==> src/rtl/fetch_unit.sv <==
// Instruction fetch stage: PC, in-order word requests, instruction buffer, redirect squash.
// Optional FETCH_HALT_EN adds a halt input and a halted status output.
module fetch_unit #(
  parameter logic [31:0] RESET_PC   = 32'h0000_0000,
  parameter int          FIFO_DEPTH = 2
) (
  input  logic        clk,
  input  logic        rst_n,
  output logic        imem_req_valid,
  input  logic        imem_req_ready,
  output logic [31:0] imem_addr,
  input  logic        imem_rsp_valid,
  input  logic [31:0] imem_rsp_data,
  input  logic        redirect_valid,
  input  logic [31:0] redirect_pc,
`ifdef FETCH_HALT_EN
  input  logic        halt,
  output logic        halted,
`endif
  output logic        ir_valid,
  input  logic        ir_ready,
  output logic [31:0] ir,
  output logic [31:0] ir_pc
);

  // Handshakes: a transfer happens on a cycle where valid && ready at the rising
  // edge; valid never depends on ready of the same channel except for the request
  // credit, which counts a same-cycle decode pop as a freed buffer slot.

  localparam int          PW      = $clog2(FIFO_DEPTH);
  localparam int          CW      = PW + 1;
  localparam logic [31:0] NOP     = 32'h0000_0013;
  localparam logic [CW:0] DEPTH_W = (CW + 1)'(FIFO_DEPTH);

  typedef enum logic {RESET_WAIT, RUN} state_t;

  state_t      state, state_next;
  logic [29:0] pc;
  logic [29:0] rsp_pc;
  logic [CW-1:0] inflight, inflight_next;
  logic [CW-1:0] count;
  logic [CW-1:0] discard;
  logic [PW-1:0] wr_ptr, rd_ptr;
  logic [31:0] data_q [FIFO_DEPTH];
  logic [31:0] pc_q   [FIFO_DEPTH];

  logic        halt_w;
  logic        req_fire;
  logic        pop;
  logic        push;
  logic [CW:0] occupancy;
  logic [1:0]  unused_redirect_bits;

`ifdef FETCH_HALT_EN
  assign halt_w = halt;
`else
  assign halt_w = 1'b0;
`endif

  assign unused_redirect_bits = redirect_pc[1:0];

  always_comb begin
    state_next = state;
    case (state)
      RESET_WAIT: state_next = RUN;
      RUN:        state_next = RUN;
      default:    state_next = RESET_WAIT;
    endcase
  end

  assign ir_valid  = (count != '0);
  assign ir        = data_q[rd_ptr];
  assign ir_pc     = pc_q[rd_ptr];
  assign pop       = ir_valid && ir_ready && !redirect_valid;
  // A redirect drops the same-cycle response as well as every later stale one.
  assign push      = imem_rsp_valid && (discard == '0) && !redirect_valid;

  // Outstanding requests plus buffered words never exceed the buffer size,
  // so every response is guaranteed a slot.
  assign occupancy = {1'b0, inflight} + {1'b0, count} - {{CW{1'b0}}, pop};
  assign imem_req_valid = (state == RUN) && !redirect_valid && !halt_w &&
                          (occupancy < DEPTH_W);
  assign imem_addr = {pc, 2'b00};
  assign req_fire  = imem_req_valid && imem_req_ready;

  assign inflight_next = inflight + {{(CW-1){1'b0}}, req_fire}
                                  - {{(CW-1){1'b0}}, imem_rsp_valid};

  always_ff @(posedge clk or negedge rst_n) begin
    if (!rst_n) begin
      state    <= RESET_WAIT;
      pc       <= RESET_PC[31:2];
      rsp_pc   <= RESET_PC[31:2];
      inflight <= '0;
      count    <= '0;
      discard  <= '0;
      wr_ptr   <= '0;
      rd_ptr   <= '0;
      for (int i = 0; i < FIFO_DEPTH; i++) begin
        data_q[i] <= NOP;
        pc_q[i]   <= '0;
      end
    end else begin
      state    <= state_next;
      inflight <= inflight_next;
      if (redirect_valid) begin
        pc      <= redirect_pc[31:2];
        rsp_pc  <= redirect_pc[31:2];
        discard <= inflight_next;
        count   <= '0;
        rd_ptr  <= wr_ptr;
      end else begin
        if (req_fire) pc <= pc + 30'd1;
        if (imem_rsp_valid && (discard != '0)) discard <= discard - CW'(1);
        if (push) begin
          data_q[wr_ptr] <= imem_rsp_data;
          pc_q[wr_ptr]   <= {rsp_pc, 2'b00};
          wr_ptr         <= wr_ptr + PW'(1);
          rsp_pc         <= rsp_pc + 30'd1;
        end
        if (pop) rd_ptr <= rd_ptr + PW'(1);
        count <= count + {{(CW-1){1'b0}}, push} - {{(CW-1){1'b0}}, pop};
      end
    end
  end

`ifdef FETCH_HALT_EN
  always_ff @(posedge clk or negedge rst_n) begin
    if (!rst_n) halted <= 1'b0;
    else        halted <= halt && (inflight_next == '0);
  end
`endif

  assert property (@(posedge clk) disable iff (!rst_n)
                   !(push && (count == CW'(FIFO_DEPTH))));

endmodule

==> config.mk <==
export PLATFORM = asap7
export DESIGN_NAME = fetch_unit
export DESIGN_NICKNAME = d
export VERILOG_FILES = /design/src/rtl/fetch_unit.sv
export SDC_FILE = /design/constraint.sdc
export NUM_CORES = 1
export LEC_CHECK = 0
export BUFFER_PORTS_ARGS = -buffer_cell BUFx4_ASAP7_75t_R
export CAP_MARGIN = 0
export CORE_MARGIN = 1.5
export CORE_UTILIZATION = 54
export CORNER = BC
export DETAILED_ROUTE_END_ITERATION = 10
export PLACE_DENSITY_LB_ADDON = 0.08
export SETUP_SLACK_MARGIN = 10.0
export SYNTH_ARGS = -nofsm -noshare
export SYNTH_HDL_FRONTEND = slang
export SYNTH_SLANG_ARGS = --single-unit
==> constraint.sdc <==
# times in ps, capacitances in fF
create_clock -name clk -period 470 [get_ports clk]
set_input_delay 70.5 -clock clk [delete_from_list [all_inputs] [get_ports clk]]
set_output_delay 70.5 -clock clk [all_outputs]
set_load 2 [all_outputs]
==> run summary, run 1 <==
global route hottest layer = M2
Port Buffers = 161
synthesized area = 153 um^2
Setup CP Type = reg2out
worst reg2reg setup slack = 182 ps
DRT Pass-1 Iters = 4
synthesized flop and latch total = 193
RSZ-0062 raised after global routing = no
DIE AREA = 393 um^2
GPL Wtd Cong = 0.538
Crit path max-delay family = flip-flops
WL final = 3130 um
dominant synthesized flop cell = DFFASRHQNx1
# Max-Cap Violations = 0
GRT M3 Usage = 18.9%
Syn Area/Cell = 0.142 um^2
die outline height = 19.8 um
CP Capture Type = primary output
maximum vdd ir drop = 0.00573 V
Routed Antenna Nets = 0
Max Transition Viols Final = 0
vias per cell = 7.03
nets = 1,456
Crit path required time = 400 ps
Worst Clk Skew = 4.75 ps
period utilisation layout = 75.5%
CTS tree = built
Setup Viol. Count Final = 0
worst-skew pair later-pin latency = 64 ps
area grow syn2layout = 19.0%
GRT Overall Usage = 9.76%
IO Pins = 168
Multi-input gate area = 68.9 um^2
Post-Route Utilization = 65.8%
share of cells above drive strength 1 = 31.2%
Buf/Inv on CP = 2
Post-CTS Setup Bufs = 0
GR Util M4 = 3.15%
pre-CTS setup slack = 130 ps
H-tree depth = 4
Initial Util = 55.3%
critical path's slowest cell = DFFASRHQNx1
Lkg Pwr = 91.0 nW
Worst Max-Slew Pin Slew = 265 ps
Core ar. = 277 um^2
DRC = 0
Hold WS = 20.6 ps
grt ovf = 0
Distinct cells, synth = 39
critical path arrival = 284 ps
Syn. warnings = 1
Reg area = 73.2 um^2
Post-DP HPWL = 2220 um
Setup crit start kind = flop
Critical Path Max Stage Delay = 93 ps
final setup margin = 115 ps
Tmin final = 355 ps
total clock sinks = 193
Post-Synthesis Cells = 1,075
PostCTS Resize Cnt = 0
Max clock buf depth = 2
Seq/Total Area, Yosys = 47.8%
fmax = 2.82 GHz
clock buffer count from CTS = 17
Slew HR = 17.2%
die width = 19.8 um
clock slew at reported path FFs = 15 ps
M2 GRT Util = 23.7%
largest net degree at the start of global routing = 92
post-DR wirelength/cell = 2.06 um
row count = 61
first-pass GRT wire length = 4990 um
CTS root buf = BUFx4
critical-path maximum fanout = 48
via count = 10,700
initial DRC count = 198
FFs w/ async S/R, synth = 100%
status = finished clean
sum of negative setup slack = 0 ps
Post-CTS Hold Buffers = 0
layout filler cell count = 1,488
Final Hold Viols = 0
Antenna Cells = 0
PwrDens = 16,000 mW/mm^2
vias in the first global route = 9,737
worst hold path type = in2async
crit-path cells = BUFx6f -> NAND2x1 -> OA21x2 -> BUFx4
## cell type report
| class | instances | share of cell area (%) |
|---|---|---|
| Inverter | 110 | 2.64 |
| Tap cell | 122 | 1.95 |
| Clock inverter | 10 | 0.609 |
| Timing Repair Buffer | 174 | 9.78 |
| Clock buffer | 22 | 2.25 |
| Sequential cell | 193 | 40.2 |
| Tie cell | 198 | 4.76 |
| Multi-Input combinational cell | 692 | 37.8 |
## state kept, by name (all words and copies together), names as in the netlist, 2 cells and up
signal    cells
pc           30
count         2
pc_q         60
rsp_pc       30
data_q       64
discard       2
inflight      2
## path summary, 6_finish.rpt
check / cells past startpoint / end / start
hold reg to reg: 1 / pc_q[55]$_DFFE_PN0P_ / pc_q[55]$_DFFE_PN0P_
min in group clk: 2 / data_q[21]$_DFFE_PN0P_ / imem_rsp_data[21]
setup / recovery: 4 / ir_pc[26] / rd_ptr$_DFFE_PN0P_
max in group asynchronous: 2 / rsp_pc[21]$_DFFE_PN0P_ / rst_n
hold / removal: 1 / pc[18]$_DFFE_PN0P_ / rst_n
setup reg to reg: 5 / data_q[44]$_DFFE_PN0P_ / discard[0]$_DFFE_PN0P_
## cells in the final DEF, fill, tap and decap left out, types with 2 or more instances in the layout
cell           n
INVx1        110
TIEHIx1      194
XNOR2x2       11
AND2x2        67
OR4x1         27
OR5x1          9
OR4x2          4
BUFx10        16
BUFx6f         4
OR3x1         28
BUFx3          9
OAI21x1       15
AND5x1         4
BUFx8          2
NOR2x1        43
OA21x2       102
DFFASRHQNx1  193
INVx3          4
AND4x1         3
TIELOx1        4
XOR2x2        14
AOI21x1       32
NAND2x1      108
AO21x1       124
AO32x1        11
NOR3x1         5
INVx5          4
BUFx2          2
BUFx4        162
AND3x1        39
AO22x1         3
AO221x1        8
OA211x2        6
AO31x2         5
OR2x2         16
## worst reg2reg max path: stages (launching register included)
cell and delay (ps):
DFFASRHQNx1 53, NAND3x1 22, NOR2x1 35, AND2x2 85
NOR2x1 61, AO21x1 16
## power breakdown
part / switching, mW / internal, mW / leakage (nW)
Combinational: 0.563 / 0.762 / 63.8
Clock: 0.235 / 0.253 / 4.51
Sequential: 0.183 / 0.926 / 22.7
## cells by family after synthesis
kind of cell / synth area share, %
other: 0.0572
XOR/XNOR: 2.74
AO/OA/AOI/OAI: 20.9
AND/OR/NAND/NOR: 21.4
flip-flops: 47.8
buffers and inverters: 7.07
## synth_stat cells (3+ instances only)
master | count | area share, %
OR4x1 | 27 | 1.8
BUFx3 | 4 | 0.23
AND2x2 | 67 | 3.8
DFFASRHQNx1 | 193 | 48
AO221x1 | 8 | 0.76
AND5x1 | 4 | 0.31
XOR2x2 | 14 | 1.5
INVx1 | 110 | 3.1
OR5x1 | 9 | 0.69
AO21x1 | 124 | 7.1
AO22x1 | 3 | 0.26
NOR3x1 | 5 | 0.52
AND4x1 | 3 | 0.20
BUFx2 | 70 | 3.3
OAI21x1 | 15 | 1.1
AND3x1 | 39 | 2.2
OA21x2 | 102 | 6.8
OR2x2 | 16 | 0.92
AO31x2 | 5 | 0.76
OR4x2 | 4 | 0.31
NOR2x1 | 43 | 2.5
OR3x1 | 28 | 1.6
BUFx6f | 3 | 0.29
AOI21x1 | 32 | 2.4
AO32x1 | 11 | 0.84
OA211x2 | 6 | 0.46
XNOR2x2 | 11 | 1.2
NAND2x1 | 108 | 6.2
## through the flow
stage                     area, um^2  instances  power (mW)
after floorplan                  162       1271        2.07
after CTS                        182       1521        2.94
after detailed placement         177       1489        2.46
after global placement           177       1489        2.44
final                            182       1521        2.92
after global routing             182       1521        3.03
## routing by layer
| layer | part of all wire (%) | wire length, um |
|---|---|---|
| M4 | 11 | 358 |
| M5 | 3.3 | 102 |
| M7 | 0 | 0 |
| M2 | 38 | 1190 |
| M6 | 0 | 0 |
| M3 | 47 | 1480 |
Power figures use the tool's default switching activity.
==> run 2, diff against run 1 <==
--- a/config.mk
+++ b/config.mk
@@ -8,7 +8,7 @@
 export BUFFER_PORTS_ARGS = -buffer_cell BUFx4_ASAP7_75t_R
 export CAP_MARGIN = 0
 export CORE_MARGIN = 1.5
-export CORE_UTILIZATION = 54
+export CORE_UTILIZATION = 53
 export CORNER = BC
 export DETAILED_ROUTE_END_ITERATION = 10
 export PLACE_DENSITY_LB_ADDON = 0.08
==> constraint.sdc (replaced) <==
# times in ps, capacitances in fF
create_clock -name clk -period 320 [get_ports clk]
set_input_delay 48 -clock clk [delete_from_list [all_inputs] [get_ports clk]]
set_output_delay 48 -clock clk [all_outputs]
set_load 2 [all_outputs]
==> run 2 against run 1 <==
Critical path depth did not move. Setup slack worse by 91 ps. First-iteration DRC count grew 70%. Wire length is 0.93% higher. Non-clock buffer count increased by 47. Register-to-register slack worse by 130 ps. Critical path type unchanged. Via count up 1.1%. Core utilization decreased by 0.28 points. Clock power increased by 51%. Hold slack lost 20 ps.
==> run summary, run 2 (same netlist as run 1, synthesis figures left out) <==
IO Pins = 168 (unchanged)
commonest cells after routing, fill and taps aside = TIEHIx1, DFFASRHQNx1, BUFx4, AO21x1, INVx1
area grow syn2layout = 21.6%
first-pass GRT wire length = 5020 um (+0.56%)
worst hold path type = in2async
Setup CP Type = reg2out
total clock sinks = 193 (unchanged)
CTS tree = built
Setup Viol. Count Final = 0 (unchanged)
critical-path maximum fanout = 90 (+88%)
PostCTS Resize Cnt = 0 (unchanged)
Top reg by flops = data_q
Port Buffers = 161 (unchanged)
period utilisation layout = 92.4%
GPL Wtd Cong = 0.541 (+0.58%)
CP Capture Type = primary output
Worst Max-Slew Pin Slew = 211 ps (-54.3 ps)
maximum vdd ir drop = 0.00894 V (+56%)
commonest non-fill, non-tap cell in the layout = TIEHIx1
status = finished clean
Critical Path Max Stage Delay = 46 ps (-48 ps)
initial DRC count = 337 (+70%)
Post-DP HPWL = 2260 um (+1.5%)
clock buffer count from CTS = 17 (unchanged)
fmax = 3.38 GHz
DIE AREA = 400 um^2 (+1.6%)
DRT Pass-1 Iters = 4 (unchanged)
Setup crit start kind = flop
Slew HR = 34.2% (+17 points)
Worst Clk Skew = 5.55 ps (+0.800 ps)
Core ar. = 284 um^2 (+2.6%)
die outline height = 20.0 um (+0.80%)
crit-path cells = BUFx6f -> NAND2x1 -> OA21x2 -> BUFx4
Final Hold Viols = 0 (unchanged)
die width = 20.0 um (+0.80%)
worst-skew pair later-pin latency = 66 ps (+2 ps)
post-DR wirelength/cell = 2.01 um (-2.2%)
GRT Overall Usage = 9.53% (-0.23 points)
row count = 62 (+1.6%)
Max clock buf depth = 2 (unchanged)
biggest regs = data_q: 64 flops, pc_q: 60 flops
vias per cell = 6.89 (-2.1%)
sum of negative setup slack = 0 ps (unchanged)
clock slew at reported path FFs = 15 ps (about the same)
H-tree depth = 4 (unchanged)
worst reg2reg setup slack = 52 ps (-130 ps)
Antenna Cells = 0 (unchanged)
PwrDens = 23,300 mW/mm^2 (+45%)
grt ovf = 0 (unchanged)
WL final = 3160 um (+0.93%)
Crit path required time = 272 ps (-128 ps)
DRC = 0 (unchanged)
CTS root buf = BUFx4
R2R depth = 5 (unchanged)
via count = 10,800 (+1.1%)
worst r2r src = rsp_pc[6]$_DFFE_PN0P_
share of cells above drive strength 1 = 33.4% (+2.2 points)
nets = 1,503 (+3.2%)
vias in the first global route = 9,749 (+0.12%)
Max Transition Viols Final = 0 (unchanged)
RSZ-0062 raised after global routing = no
Tmin final = 296 ps
terminus of the critical flop-to-flop path = rsp_pc[22]$_DFFE_PN0P_
max FFs per register = 64 (unchanged)
Initial Util = 53.9% (-1.4 points)
critical path arrival = 248 ps (-36 ps)
Layout Cells excl Fill = 1,570 (+3.2%)
Lkg Pwr = 93.9 nW (+3.3%)
# Max-Cap Violations = 0 (unchanged)
dpl cells = 1,500 (+0.74%)
Routed Antenna Nets = 0 (unchanged)
critical path's slowest cell = DFFASRHQNx1
largest net degree at the start of global routing = 91 (-1.1%)
run 2: cell types whose count changed in the layout (fill, tap and decap cells not counted):
cell / previous run / this run
BUFx2: 2 / 40
BUFx6f: 4 / 7
BUFx3: 9 / 15
BUFx12: 1 / 2
INVx4: 1 / 2
INVx3: 4 / 2
run 2: cell type report:
cell class	count	area, um^2
Multi-Input combinational cell	692	68.9
Clock buffer	23	4.33
Tie cell	198	8.66
Inverter	110	4.81
Tap cell	124	3.62
Timing Repair Buffer	221	21.5
Sequential cell	193	73.2
Fill cell	1536	97.8
Clock inverter	9	1.05
run 2: per-layer routing:
metal  global-route usage [%]  vias to the layer above  wire length, um
M6                          0                        0                0
M2                       22.7                     5962             1220
M3                       18.4                      650             1500
M4                       3.48                       91              341
M5                       2.27                        0               90
M1                          -                     4109                -
M7                          0                        -                0
run 2: worst max-delay path by stage:
stage | startpoint | end | cells past startpoint
2_1_floorplan | rsp_pc[6]$_DFFE_PN0P_ | rsp_pc[17]$_DFFE_PN0P_ | 6
3_3_place_gp | rsp_pc[6]$_DFFE_PN0P_ | rsp_pc[22]$_DFFE_PN0P_ | 5
3_5_place_dp | rsp_pc[6]$_DFFE_PN0P_ | rsp_pc[22]$_DFFE_PN0P_ | 5
4_1_cts | count[0]$_DFF_PN0_ | imem_req_valid | 4
5_1_grt | rd_ptr$_DFFE_PN0P_ | ir_pc[23] | 4
6_report | rd_ptr$_DFFE_PN0P_ | ir_pc[23] | 4
run 2: what timing repair did:
action / CTS / global route
setup buffers: 0 / 0
hold endpoints to repair: 30 / 33
hold buffers: 21 / 17
run 2: per-stage QoR:
stage	instance area, um^2	utilization (%)	worst slack [ps]	hold slack, ps	power [mW]
global route	186	65.5	10.9	0.110	4.48
CTS	185	65.1	25.6	0.0117	4.34
detailed placement	178	62.7	61.5	39.9	3.61
floorplan	162	-	86.2	22.2	3.03
finish	186	65.5	24.2	0.185	4.33
global placement	178	62.7	61.5	39.6	3.59
run 2: power breakdown:
group	total [mW]	switching, mW	internal [mW]
registers	1.62	0.257	1.36
logic	1.97	0.840	1.13
clock network	0.740	0.348	0.392
run 2: worst max-delay path, delay by kind of cell, from the launching register on:
family,cells,cell delay (ps)
compound gates,1,20
flops,1,46
simple gates,1,31
buf+inv,2,47
==> run 3, diff against run 2 <==
--- a/config.mk
+++ b/config.mk
@@ -5,6 +5,7 @@
 export SDC_FILE = /design/constraint.sdc
 export NUM_CORES = 1
 export LEC_CHECK = 0
+export ABC_AREA = 1
 export BUFFER_PORTS_ARGS = -buffer_cell BUFx4_ASAP7_75t_R
 export CAP_MARGIN = 0
 export CORE_MARGIN = 1.5
==> run 3 against run 2 <==
First-iteration DRC count shrank 27%. Die area is 4.6% higher. Critical path depth stayed put. Count of clock-buffer cells in the layout increased by 2. Non-clock buffer count fell by 11. Register-to-register slack improved by 14 ps. Area after synthesis is 5.4% higher. Total power increased by 4.6%. Via count increased by 4.9%. Synthesized cell count increased by 11%. Wire length up 6.1%. Sequential share of layout area fell by 1.5 points.
==> run summary, run 3 <==
status = finished clean
DIE AREA = 418 um^2 (+4.6%)
Critical Path Source = rd_ptr$_DFFE_PN0P_
Top reg by flops = data_q
FFs w/ async S/R, synth = 100% (unchanged)
layout filler cell count = 1,694 (+10%)
worst-skew pair later-pin latency = 66 ps (about the same)
RSZ-0062 raised after global routing = no
Final Hold Viols = 0 (unchanged)
CTS root buf = BUFx4
GRT Overall Usage = 9.81% (+0.28 points)
post-DR wirelength/cell = 1.99 um (-1.0%)
Lkg Pwr = 94.3 nW (+0.42%)
area grow syn2layout = 20.0%
max FFs per register = 64 (unchanged)
end point of the critical path = ir[1]
Syn Area/Cell = 0.136 um^2 (-4.7%)
dominant synthesized flop cell = DFFASRHQNx1
worst reg2reg setup slack = 66 ps (+14 ps)
# Max-Cap Violations = 0 (unchanged)
Worst Clk Skew = 6.19 ps (+0.645 ps)
commonest non-fill, non-tap cell in the layout = TIEHIx1
nets = 1,612 (+7.3%)
dpl cells = 1,630 (+8.7%)
DRC = 0 (unchanged)
Hold WS = 2.30 ps (+2.11 ps)
R2R depth = 9 (+4)
Post-CTS Hold Buffers = 0 (-100%)
terminus of the critical flop-to-flop path = pc[26]$_DFFE_PN0P_
Yosys top cell by area = DFFASRHQNx1
crit-path cells = BUFx6f -> NOR2x1 -> AO21x1 -> BUFx4
die outline height = 20.4 um (+2.3%)
Worst Max-Slew Pin Slew = 207 ps (-3.92 ps)
biggest regs = data_q: 64 flops, pc_q: 60 flops
Distinct cells, synth = 38 (-2.6%)
synthesized area = 161 um^2 (+5.4%)
Setup Viol. Count Final = 0 (unchanged)
CP Capture Type = primary output
Routed Antenna Nets = 0 (unchanged)
commonest cells after routing, fill and taps aside = TIEHIx1, DFFASRHQNx1, AO21x1, BUFx4, NOR2x1
Seq/Total Area, Yosys = 45.4% (-2.5 points)
first-pass GRT wire length = 5320 um (+5.9%)
share of cells above drive strength 1 = 27.5% (-5.9 points)
GPL Wtd Cong = 0.545 (+0.78%)
vias in the first global route = 10,400 (+6.2%)
die width = 20.4 um (+2.3%)
Max clock buf depth = 2 (unchanged)
Yosys top cell area share = 45.4% (-2.5 points)
clock buffer count from CTS = 17 (unchanged)
total clock sinks = 193 (unchanged)
critical path's slowest cell = DFFASRHQNx1
Slew HR = 35.4% (+1.2 points)
initial DRC count = 247 (-27%)
maximum vdd ir drop = 0.00666 V (-26%)
DRT Pass-1 Iters = 4 (unchanged)
Post-DP HPWL = 2470 um (+9.5%)
Setup crit start kind = flop
worst r2r src = count[0]$_DFF_PN0_
Layout Cells excl Fill = 1,683 (+7.2%)
Initial Util = 53.7% (-0.23 points)
Critical Path Max Stage Delay = 80 ps (+34 ps)
largest net degree at the start of global routing = 66 (-27%)
Syn. warnings = 1 (unchanged)
row count = 64 (+3.2%)
Setup CP Type = reg2out
worst hold path type = in2reg
fmax = 3.47 GHz (+2.8%)
synthesized flop and latch total = 193 (unchanged)
Post-CTS Setup Bufs = 0 (unchanged)
Antenna Cells = 0 (unchanged)
Crit path required time = 272 ps (about the same)
via count = 11,300 (+4.9%)
top post-synthesis cells by area = DFFASRHQNx1, AO21x1, NOR2x1
PwrDens = 23,400 mW/mm^2 (+0.63%)
WL final = 3350 um (+6.1%)
Port Buffers = 161 (unchanged)
IO Pins = 168 (unchanged)
Tmin final = 288 ps (-7.94 ps)
Max Transition Viols Final = 0 (unchanged)
H-tree depth = 4 (unchanged)
top-count cell post-synth = DFFASRHQNx1
vias per cell = 6.74 (-2.1%)
CTS tree = built
commonest cells in the netlist = DFFASRHQNx1, AO21x1, NOR2x1
sum of negative setup slack = 0 ps (unchanged)
grt ovf = 0 (unchanged)
Core ar. = 300 um^2 (+5.9%)
critical-path maximum fanout = 30 (-67%)
clock slew at reported path FFs = 15 ps (about the same)
critical path arrival = 240 ps (-8 ps)
Post-Synthesis Cells = 1,189 (+11%)
period utilisation layout = 89.9% (-2.5 points)
PostCTS Resize Cnt = 0 (unchanged)
==> run 3: critical path, delay by kind of cell, from the launching register on <==
family / cells / cell delay (ps)
DFF: 1 / 80
buffers and inverters: 2 / 53
AOI/OAI and AO/OA: 1 / 18
and+or+nand+nor: 1 / 14
==> run 3: area by class of cell <==
class                   count  area (um^2)  share of cell area [%]
multi-input cells         770         75.1                    38.8
well taps                 128         3.73                    1.93
clock inverters             7        0.612                   0.317
clock buffers              25         4.21                    2.18
inverters                 152         6.88                    3.56
repair buffers            210         21.1                    10.9
flip-flops and latches    193         73.2                    37.8
tie cells                 198         8.66                    4.48
==> run 3: per-layer routing <==
layer	vias to the layer above	track usage, %	wire length [um]
M1	4326	-	-
M2	6315	23.5	1330
M3	616	19.7	1610
M4	90	2.91	325
M5	0	1.96	81
M6	0	0	0
M7	-	0	0
==> run 3: worst min-delay path by stage <==
stage | start | endpoint | slack (ps) | cells after the start
CTS | imem_rsp_data[17] | data_q[17]$_DFFE_PN0P_ | 0.2 | 2
global route | imem_rsp_data[27] | data_q[27]$_DFFE_PN0P_ | 0.1 | 2
floorplan | rst_n | data_q[0]$_DFFE_PN1P_ | 22 | 0
detailed placement | rsp_pc[9]$_DFFE_PN0P_ | pc_q[11]$_DFFE_PN0P_ | 46 | 1
global placement | rsp_pc[9]$_DFFE_PN0P_ | pc_q[11]$_DFFE_PN0P_ | 46 | 1
finish | redirect_pc[20] | pc[18]$_DFFE_PN0P_ | 2 | 3
==> run 3: where the power goes <==
| part | internal (mW) | total (mW) | switching, mW |
|---|---|---|---|
| Combinational | 1.15 | 2.15 | 0.999 |
| Clock | 0.367 | 0.701 | 0.334 |
| Sequential | 1.39 | 1.68 | 0.288 |
==> run 3: cell families after synthesis <==
kind of cell / after synthesis / share of synthesized area, %
buffers and inverters: 224 / 8.01
other: 2 / 0.0543
AO/OA/AOI/OAI: 353 / 21.7
flip-flops: 193 / 45.4
AND/OR/NAND/NOR: 391 / 22.2
XOR/XNOR: 26 / 2.60
==> run 3: stage by stage <==
stage	power, mW	utilization, %	area [um^2]	setup slack (ps)
after floorplan	3.24	-	170	114
after global placement	3.83	62.3	187	60.7
after detailed placement	3.85	62.3	187	58.5
after CTS	4.55	63.9	192	29.2
after global routing	4.69	64.4	193	23.3
final	4.53	64.4	193	32.2
